File: config.mk
export PLATFORM = asap7
export DESIGN_NAME = flit_serializer
export DESIGN_NICKNAME = d
export VERILOG_FILES = /design/src/rtl/types_pkg.sv /design/src/rtl/flit_serializer.sv
export SDC_FILE = /design/constraint.sdc
export NUM_CORES = 1
export LEC_CHECK = 0
export BUFFER_PORTS_ARGS = -buffer_cell BUFx4_ASAP7_75t_R
export CAP_MARGIN = 20
export CORE_AREA = 2 2 8.7 11.5
export CORNER = TC
export DETAILED_ROUTE_END_ITERATION = 8
export DIE_AREA = 0 0 10.7 13.5
export PLACE_DENSITY = 0.76
export RECOVER_POWER = 25
export SLEW_MARGIN = 20
export SYNTH_ARGS = -nofsm -noshare
export SYNTH_HDL_FRONTEND = slang
export SYNTH_SLANG_ARGS = --single-unit
export TNS_END_PERCENT = 30
File: constraint.sdc
# times in ps, capacitances in fF
create_clock -name clk -period 500 [get_ports clk]
set_input_delay 50 -clock clk [delete_from_list [all_inputs] [get_ports clk]]
set_output_delay 50 -clock clk [all_outputs]
set_load 5 [all_outputs]
File: src/rtl/types_pkg.sv
// Shared flit types for the router datapath and its link serializer/deserializer.
package types;

    typedef logic [31:0] flit_t;

    localparam int LINK_WIDTH_DEFAULT = 8;

    typedef enum logic [1:0] {
        IDLE,
        SEND,
        CHECK
    } ser_state_t;

endpackage

File: src/rtl/flit_serializer.sv
// Splits each flit into LINK_WIDTH-bit beats (LSB-first) and appends an XOR
// checksum beat marked with link_last.
module flit_serializer
    import types::*;
#(
    parameter int FLIT_WIDTH = $bits(flit_t),
    parameter int LINK_WIDTH = LINK_WIDTH_DEFAULT
) (
    input  logic                  clk,
    input  logic                  rst,
    input  logic [FLIT_WIDTH-1:0] flit,
    input  logic                  flit_valid,
    output logic                  flit_ready,
    output logic [LINK_WIDTH-1:0] link_data,
    output logic                  link_valid,
    output logic                  link_last,
    input  logic                  link_ready
);

    localparam int SAFE_LW   = (LINK_WIDTH < 1) ? 1 : LINK_WIDTH;
    localparam int NUM_BEATS = (FLIT_WIDTH + SAFE_LW - 1) / SAFE_LW;
    localparam int PAD_WIDTH = NUM_BEATS * SAFE_LW;
    localparam int CNT_WIDTH = $clog2(NUM_BEATS + 1);
    localparam logic [CNT_WIDTH-1:0] LAST_BEAT = CNT_WIDTH'(NUM_BEATS - 1);

    if (LINK_WIDTH > FLIT_WIDTH || LINK_WIDTH < 1) begin : g_bad_width
        $error("flit_serializer: LINK_WIDTH must be in 1..FLIT_WIDTH");
    end

    ser_state_t             state_reg, state_next;
    logic                   armed_reg;
    logic [PAD_WIDTH-1:0]   shift_reg;
    logic [CNT_WIDTH-1:0]   cnt_reg;
    logic [LINK_WIDTH-1:0]  csum_reg;
    logic                   accept;
    logic                   beat_xfer;

    // armed_reg keeps flit_ready low until the first edge after reset release.
    always_ff @(posedge clk or posedge rst) begin
        if (rst) begin
            state_reg <= IDLE;
            armed_reg <= 1'b0;
        end else begin
            state_reg <= state_next;
            armed_reg <= 1'b1;
        end
    end

    always_ff @(posedge clk or posedge rst) begin
        if (rst) begin
            shift_reg <= '0;
            cnt_reg   <= '0;
            csum_reg  <= '0;
        end else if (accept) begin
            shift_reg <= PAD_WIDTH'(flit);
            cnt_reg   <= '0;
            csum_reg  <= '0;
        end else if (beat_xfer) begin
            shift_reg <= shift_reg >> LINK_WIDTH;
            csum_reg  <= csum_reg ^ shift_reg[LINK_WIDTH-1:0];
            cnt_reg   <= cnt_reg + CNT_WIDTH'(1);
        end
    end

    always_comb begin
        state_next = state_reg;
        flit_ready = 1'b0;
        link_valid = 1'b0;
        link_last  = 1'b0;
        link_data  = '0;
        case (state_reg)
            IDLE: begin
                flit_ready = armed_reg;
                if (flit_valid && armed_reg) begin
                    state_next = SEND;
                end
            end
            SEND: begin
                link_valid = 1'b1;
                link_data  = shift_reg[LINK_WIDTH-1:0];
                if (link_ready && cnt_reg == LAST_BEAT) begin
                    state_next = CHECK;
                end
            end
            CHECK: begin
                link_valid = 1'b1;
                link_last  = 1'b1;
                link_data  = csum_reg;
                if (link_ready) begin
                    state_next = IDLE;
                end
            end
            default: state_next = IDLE;
        endcase
    end

    assign accept    = flit_ready && flit_valid;
    assign beat_xfer = (state_reg == SEND) && link_ready;

endmodule
==> impl_metrics.csv, run 1 <==
group,metric,value,unit
synthesis,avgSynthCellArea,0.1553,sq um
critical_path,critPathCaptureType,"output pin",
timing,fin_skew,5.025,ps
clock_tree,cts_setup_buffers,0,
timing,hold_viol,0,
place,dp.cells,357,
status,status,"complete, but fails checks",
synthesis,yosysTopAreaCell,"DFFASRHQNx1",
floorplan,fp.coreArea,60.97,sq um
drt,wl,652,um
final_layout,most-common-layout-cells,"47 x TIEHIx1, 46 x DFFASRHQNx1, 46 x BUFx4",
timing,period_share,0.6789,
final_layout,syn_to_final_growth,22.57,%
timing,slew_headroom,-0.2198,
global_route,gr-total-overflow,0,
drt,route.m3.wl,333,um
power,switching_share,0.3973,
critical_path,timing.rr.end,"shift_reg[26]",
synthesis,synthesis.area,33.08,sq um
synthesis,synth.area.top_cells,"DFFASRHQNx1 53%, AO32x1 11%, INVx1 4.4%",
timing,finalSetupViolCount,0,
critical_path,rr_worst_depth,3,
critical_path,critical_path_class,"register to output pin",
critical_path,crit_end,"link_data[7]",
power,switching_power,186.6,uW
critical_path,cp.arrival,289,ps
floorplan,die-area,144.5,sq um
drt,drtPass1Iterations,4,
drt,via_per_inst,6.504,
power,p_leak,25.15,nW
global_route,grt_start_max_net_pins,47,
drt,wl_m4,66,um
timing,grt_setup_unrepaired,"false",
timing,max_freq,2946,MHz
place,place_congestion,0.5220,
floorplan,pin_count,47,
power,p_comb_frac,0.453,
final_layout,fin_area,40.55,sq um
critical_path,path_cells,"INVx3 -> NAND2x1 -> OAI22x1 -> BUFx4",
hold_path,hold_depth,2,
global_route,grt_pass1_wl,1080,um
critical_path,critPathLaunch,"state_reg[0]",
synthesis,synth-seq-area-share,0.5271,
drt,num_vias,2361,
final_layout,num_antenna_cells,0,
clock_tree,cts_tree,"done",
critical_path,required,450,ps
global_route,grt_pass1_vias,2259,
clock_tree,clk_pin_slew,39,ps
synthesis,synth-seq-cells,46,
clock_tree,cts_max_path_buffers,2,
floorplan,die_h,13.50,um
timing,layout_min_cycle_time,339.5,ps
drt,dr.first_iter.drc_count,71,
critical_path,cp_slowest_cell,"DFFASRHQNx1",
clock_tree,post_cts_resized,0,
power,p_seq_frac,0.443,
drt,antenna_left,0,
power,intPower,283.0,uW
timing,worstMarginPinSlew,390.3,ps
final_layout,final_layout_size_suffix_gt1_frac,0.2407,
final_layout,finalNetCount,332,
place,placed_area,40.02,sq um
power,irDropWorstVdd,2.465,mV
critical_path,worst_setup_path_start_kind,"register",
drt,wl_per_cell,1.796,um
synthesis,yosysUniqueCellTypes,26,
power,p_clk_frac,0.104,
power,p_per_area,11580,mW/mm^2
status,violations,"max-slew violations",
critical_path,reg2reg_from,"state_reg[0]",
floorplan,rows,34,
final_layout,final_cells,363,
hold_path,hp-class,"input pin to register",
clock_tree,cts_sinks,46,
clock_tree,cts_buffers,5,
final_layout,largest_register_ffs,32,
floorplan,start_util,0.5426,
flow_run,drv_cap,0,
final_layout,layout_commonest_cell,"TIEHIx1",
critical_path,crit_path_max_fanout,9,
global_route,track_usage,0.05703,
critical_path,r2r_setup_slack,204,ps
clock_tree,cts_max_level,2,
clock_tree,ctsHoldBuffers,0,
critical_path,critPathMaxStageDelay,93,ps
timing,drv_slew,47,
drt,wl_m2,224,um
timing,tns,0,ps
clock_tree,insertion_delay,54,ps
clock_tree,clock-root-buffer,"BUFx2",
synthesis,yosysWarningCount,1,
synthesis,synth_cells,213,
synthesis,synth_top_area_frac,0.5271,
place,port_buffers,46,
drt,drc_errors,0,
place,place_hpwl,472.4,um
floorplan,die_w,10.70,um
## worst min-delay path by stage
stage / slack (ps) / to / startpoint
final: 19 / shift_reg[25] / flit[25]
after global routing: 14 / shift_reg[27] / flit[27]
after CTS: 18 / shift_reg[31] / flit[31]
after global placement: 67 / shift_reg[27] / shift_reg[27]
after floorplan: 61 / shift_reg[0] / flit[0]
after detailed placement: 68 / shift_reg[31] / shift_reg[31]
## layer usage
metal | global-route usage | up-vias | share of wire
M6 | 0 | 0 | 0
M4 | 0.02579 | 28 | 0.10
M2 | 0.1168 | 1314 | 0.34
M3 | 0.1153 | 144 | 0.51
M1 | - | 875 | -
M5 | 0.02084 | 0 | 0.043
M7 | 0 | - | 0
## through the flow
step                total power [mW]  worst slack (ps)  utilization  hold WS, ps
finish                        0.4696             160.5       0.6650        18.55
floorplan                     0.3970             270.1            -        60.93
CTS                           0.4711             157.4       0.6652        17.54
detailed placement            0.4249             205.0       0.6564        67.77
global placement              0.4214             206.8       0.6564        67.10
global route                  0.4881             146.2       0.6650        14.24
## power by group through the flow
stage / Combinational [mW] / Sequential, mW / Clock, mW
detailed placement: 0.213 / 0.212 / 0
global route: 0.225 / 0.212 / 0.0517
CTS: 0.214 / 0.208 / 0.0493
floorplan: 0.193 / 0.204 / 0
global placement: 0.211 / 0.211 / 0
finish: 0.213 / 0.208 / 0.0488
## area by class of cell
| cell class | instances | area [sq um] |
|---|---|---|
| Fill cell | 341 | 20.43 |
| Sequential cell | 46 | 17.44 |
| Multi-Input combinational cell | 114 | 12.17 |
| Timing Repair Buffer | 47 | 4.782 |
| Tie cell | 47 | 2.056 |
| Tap cell | 68 | 1.983 |
| Inverter | 35 | 1.575 |
| Clock buffer | 6 | 0.5395 |
## cell usage after synthesis
| cell | count |
|---|---|
| NAND2x1 | 8 |
| BUFx12f | 1 |
| OR3x1 | 9 |
| NOR2x2 | 1 |
| AND3x1 | 12 |
| AOI21x1 | 4 |
| AND4x1 | 1 |
| BUFx6f | 4 |
| OA21x2 | 1 |
| BUFx4f | 2 |
| BUFx3 | 3 |
| INVx2 | 1 |
| AND3x4 | 1 |
| BUFx2 | 7 |
| OAI21x1 | 9 |
| OAI22x1 | 8 |
| AO32x1 | 32 |
| TIEHIx1 | 1 |
| AO21x1 | 12 |
| INVx1 | 33 |
| AND2x2 | 1 |
| NOR2x1 | 3 |
| DFFASRHQNx1 | 46 |
| AO21x2 | 11 |
| INVx3 | 1 |
| NAND2x2 | 1 |
## cell families after synthesis
| logic type | Yosys count | synth area share |
|---|---|---|
| AO/OA/AOI/OAI | 77 | 0.2627 |
| buffers and inverters | 52 | 0.1036 |
| flip-flops | 46 | 0.5271 |
| other | 1 | 0.001322 |
| AND/OR/NAND/NOR | 37 | 0.1053 |
## worst max-delay path: cells and delay by family, from the launching register on
family | cells | cell delay (ps)
AO/OA/AOI/OAI | 1 | 27
buffers and inverters | 2 | 54
flip-flops | 1 | 93
AND/OR/NAND/NOR | 1 | 58
Power figures use the tool's default switching activity.
==> run 2, diff against run 1 <==
CORE_AREA = 2 2 9 11.9   (was 2 2 8.7 11.5)
DIE_AREA = 0 0 11 13.9   (was 0 0 10.7 13.5)
PLACE_DENSITY = 0.74   (was 0.76)
clock period = 300 ps   (was 500 ps; I/O delays follow)
==> impl_metrics.csv, run 2 (synthesized netlist as in run 1, its figures left out) <==
group,metric,value,unit
final_layout,regArea,17.44,sq um
drt,antenna_left,0,
critical_path,cp_slowest_cell,"DFFASRHQNx1",
floorplan,die-area,152.9,sq um
final_layout,nFillCells,385,
final_layout,final_layout_size_suffix_gt1_frac,0.2943,
clock_tree,insertion_delay,56,ps
drt,drc_errors,0,
hold_path,holdPathEnd,"state_reg[1]",
final_layout,multi_input_area,12.33,sq um
drt,wl_m2,247,um
critical_path,crit_path_max_fanout,6,
global_route,track_usage,0.05270,
drt,drtPass1Iterations,4,
floorplan,rows,36,
floorplan,die_h,13.90,um
clock_tree,cts_max_level,2,
power,irDropWorstVdd,3.554,mV
final_layout,finalNetCount,351,
clock_tree,cts_sinks,46,
final_layout,num_antenna_cells,0,
timing,max_freq,3453,MHz
drt,num_vias,2390,
place,preCtsSetupSlack,28.25,ps
clock_tree,cts_max_path_buffers,2,
timing,drv_slew,47,
critical_path,required,270,ps
critical_path,critPathMaxStageDelay,94,ps
final_layout,largest_register_ffs,32,
critical_path,path_cells,"INVx3 -> NAND2x1 -> OAI22x1 -> BUFx4",
critical_path,reg2reg_from,"state_reg[0]",
drt,dr.first_iter.drc_count,80,
timing,hold_viol,0,
global_route,gr-total-overflow,0,
global_route,grt_pass1_vias,2141,
timing,grt_setup_unrepaired,"false",
timing,finalSetupViolCount,0,
drt,wl,674,um
place,dp.cells,364,
floorplan,pin_count,47,
clock_tree,cts_tree,"done",
final_layout,final_cells,388,
global_route,grt_pass1_wl,1073,um
critical_path,worst_setup_path_start_kind,"register",
drt,route.m3.wl,340,um
flow_run,drv_cap,0,
critical_path,timing.rr.end,"shift_reg[24]",
critical_path,rr_worst_depth,4,
status,status,"complete, but fails checks",
place,place_congestion,0.5352,
power,p_leak,27.21,nW
place,port_buffers,46,
critical_path,critPathCaptureType,"output pin",
hold_path,hp-start,"link_ready",
floorplan,die_w,11,um
place,place_hpwl,475.2,um
timing,slew_headroom,-0.2680,
clock_tree,cts_buffers,5,
power,p_per_area,18840,mW/mm^2
clock_tree,clk_pin_slew,38,ps
timing,fin_skew,5.663,ps
hold_path,hp-class,"input pin to register",
timing,tns,0,ps
critical_path,cp_top_family,"flip-flops",
timing,setup_slack,10.42,ps
timing,worstMarginPinSlew,405.8,ps
hold_path,hold_depth,3,
drt,wl_per_cell,1.737,um
timing,layout_min_cycle_time,289.6,ps
critical_path,critical_path_class,"register to output pin",
final_layout,layout_commonest_cell,"TIEHIx1",
clock_tree,clock-root-buffer,"BUFx2",
drt,wl_m4,55,um
critical_path,r2r_setup_slack,15,ps
drt,via_per_inst,6.160,
floorplan,start_util,0.4924,
floorplan,fp.coreArea,67.18,sq um
final_layout,most-common-layout-cells,"47 x TIEHIx1, 46 x DFFASRHQNx1, 46 x BUFx4",
status,violations,"max-slew violations",
timing,period_share,0.9653,
final_layout,syn_to_final_growth,27.94,%
critical_path,path_buf_inv,2,
global_route,grt_start_max_net_pins,47,
critical_path,cp.arrival,260,ps
run 2: power by group:
| part | switching, mW | internal [mW] | total (mW) |
|---|---|---|---|
| clock network | 0.0567 | 0.0250 | 0.0816 |
| logic | 0.192 | 0.178 | 0.370 |
| registers | 0.0696 | 0.276 | 0.346 |
| total | 0.318 | 0.479 | 0.798 |
run 2: cell type report:
type | instances | share of cell area
inverters | 35 | 0.03720
multi-input cells | 115 | 0.2914
clock inverters | 1 | 0.001722
repair buffers | 65 | 0.1474
tie cells | 47 | 0.04857
well taps | 72 | 0.04960
clock buffers | 7 | 0.01206
flip-flops and latches | 46 | 0.4120
run 2: routing by layer:
| metal | global-route usage | vias up |
|---|---|---|
| M5 | 0.02172 | 2 |
| M6 | 0 | 0 |
| M2 | 0.1104 | 1317 |
| M7 | 0 | - |
| M4 | 0.02055 | 28 |
| M3 | 0.1052 | 127 |
| M1 | - | 916 |
run 2: worst max path at each step:
| stage | from | end | depth (start not counted) | slack (ps) |
|---|---|---|---|---|
| floorplan | state_reg[0] | state_reg[1] | 7 | 77 |
| global placement | state_reg[0] | shift_reg[28] | 4 | 33 |
| detailed placement | state_reg[0] | shift_reg[24] | 4 | 28 |
| CTS | state_reg[0] | flit_ready | 3 | 0.05 |
| global route | state_reg[0] | link_data[2] | 4 | 0.3 |
| finish | state_reg[0] | link_data[6] | 4 | 10 |
run 2: stage by stage:
stage	total power [mW]	area, sq um	utilization	hold WS, ps
floorplan	0.6617	35.09	-	40.93
global placement	0.7057	40.40	0.6013	65.24
detailed placement	0.7121	40.40	0.6013	65.51
CTS	0.7939	41.93	0.6241	4.641
global route	0.8295	42.33	0.6300	3.867
finish	0.7976	42.33	0.6300	6.923
run 2: worst register-to-register path, delay by kind of cell (launching register included):
family	cells	stage delay, ps
buffers and inverters	1	25
DFF	1	95
AOI/OAI and AO/OA	1	56
and+or+nand+nor	2	109
run 2: repair_timing:
item / CTS / global route
cloned: 0 / 1
hold buffers: 12 / 0
resized for setup: 2 / 2
setup buffers: 0 / 3
pin swaps: 1 / 1
hold endpoints to repair: 12 / 0
setup endpoints to repair: 10 / 8
==> run 3, diff against run 2 <==
BUFFER_PORTS_ARGS = unset   (was -buffer_cell BUFx4_ASAP7_75t_R)
CORE_AREA = 1.2 1.2 7.9 10.7   (was 2 2 9 11.9)
DIE_AREA = 0 0 9.1 11.9   (was 0 0 11 13.9)
DONT_BUFFER_PORTS = 1   (was unset)
PLACE_DENSITY = 0.72   (was 0.74)
SETUP_SLACK_MARGIN = 15.0   (was unset)
==> impl_metrics.csv, run 3 (synthesized netlist as in run 1, its figures left out) <==
group,metric,value,unit
floorplan,die-area,108.3,sq um
drt,antenna_left,0,
critical_path,cp_slowest_cell,"DFFASRHQNx1",
status,violations,"max-slew violations",
critical_path,crit_path_max_fanout,21,
final_layout,multi_input_area,12.44,sq um
power,p_leak,26.73,nW
clock_tree,clock-root-buffer,"BUFx2",
timing,fin_skew,4.942,ps
flow_run,drv_cap,0,
place,dp.cells,314,
place,place_hpwl,424.3,um
floorplan,die_w,9.100,um
critical_path,critPathCaptureType,"register",
final_layout,syn_to_final_growth,27.15,%
drt,dr.first_iter.drc_count,88,
final_layout,most-common-layout-cells,"75 x BUFx2, 47 x TIEHIx1, 46 x DFFASRHQNx1",
critical_path,path_common_cell,"BUFx3",
timing,worstMarginPinSlew,385.8,ps
drt,wl,673,um
timing,layout_min_cycle_time,270.5,ps
critical_path,path_buf_inv,4,
power,power,803.3,uW
final_layout,regArea,17.44,sq um
floorplan,die_h,11.90,um
global_route,grt_pass1_wl,1094,um
clock_tree,insertion_delay,54,ps
final_layout,largest_register_ffs,32,
clock_tree,cts_tree,"done",
status,status,"complete, but fails checks",
timing,slew_headroom,-0.2057,
power,irDropWorstVdd,3.882,mV
place,port_buffers,0,
drt,num_vias,2544,
place,placed_area,35.65,sq um
timing,drv_slew,47,
drt,drtPass1Iterations,6,
clock_tree,cts_buffers,5,
final_layout,finalNetCount,362,
final_layout,final_layout_size_suffix_gt1_frac,0.3160,
global_route,grt_pass1_vias,2374,
drt,drc_errors,0,
place,preCtsSetupSlack,28.93,ps
clock_tree,cts_sinks,46,
critical_path,cp.arrival,309,ps
critical_path,critPathMaxStageDelay,67,ps
global_route,grt_start_max_net_pins,47,
drt,via_per_inst,6.457,
global_route,gr-total-overflow,0,
final_layout,fin_area,42.06,sq um
critical_path,required,338,ps
critical_path,critical_path_class,"register to register",
floorplan,fp.coreArea,60.97,sq um
timing,setup_slack,29.49,ps
critical_path,cp_top_family,"buffers and inverters",
final_layout,fin_util,0.6899,
power,p_per_area,19100,mW/mm^2
timing,tns,0,ps
place,place_congestion,0.5329,
timing,finalSetupViolCount,0,
final_layout,final_cells,394,
timing,hold-worst-slack,7.805,ps
global_route,track_usage,0.07945,
clock_tree,clk_pin_slew,39,ps
drt,wl_per_cell,1.708,um
clock_tree,cts_max_path_buffers,2,
critical_path,path_cells,"BUFx3 -> BUFx3 -> OR3x1 -> BUFx3 -> NAND2x1 -> AO32x1 -> BUFx2",
timing,period_share,0.9017,
final_layout,layout_commonest_cell,"BUFx2",
clock_tree,cts_max_level,2,
final_layout,nFillCells,338,
floorplan,pin_count,47,
floorplan,start_util,0.5426,
final_layout,num_antenna_cells,0,
floorplan,rows,34,
hold_path,hp-class,"input pin to register",
critical_path,worst_setup_path_start_kind,"register",
timing,hold_viol,0,
timing,grt_setup_unrepaired,"false",
timing,max_freq,3697,MHz
## run 3: path summary, 6_finish.rpt
path / from / end / slack [ps] / cells after the start
worst max-delay path: state_reg[0] / shift_reg[2] / 29 / 7
worst min-delay path: flit[25] / shift_reg[25] / 8 / 3
worst max register to register: state_reg[0] / shift_reg[2] / 29 / 7
worst min register to register: shift_reg[28] / shift_reg[28] / 66 / 2
max in group asynchronous: rst / shift_reg[7] / 166 / 2
min in group asynchronous: rst / shift_reg[30] / 68 / 2
## run 3: cell type report
class	count	share of cell area
Tie cell	47	0.04887
Tap cell	68	0.04714
Timing Repair Buffer	76	0.1442
Inverter	35	0.03744
Multi-Input combinational cell	115	0.2957
Sequential cell	46	0.4146
Clock buffer	7	0.01213
## run 3: power breakdown
part           switching, mW  internal (mW)
registers             0.0656          0.276
logic                  0.204          0.181
clock network         0.0533         0.0236
total                  0.322          0.481
## run 3: worst min-delay path: cells and delay by family
kind / cells / cell delay (ps)
compound gates: 1 / 23
buf+inv: 2 / 32
## run 3: layer usage
layer | vias up | track usage | wire length, um
M7 | - | 0 | 0
M6 | 0 | 0 | 0
M5 | 0 | 0.02865 | 32
M4 | 36 | 0.02784 | 76
M3 | 215 | 0.1677 | 352
M2 | 1356 | 0.1632 | 210
M1 | 937 | - | -
## run 3: repair_timing
item / CTS / global route
endpoints found under the hold margin: 50 / 0
gates resized for setup: 7 / 0
setup buffers: 0 / 4
pin swaps: 1 / 1
hold buffers: 68 / 0
gates cloned: 0 / 1
endpoints found under the setup margin: 10 / 27
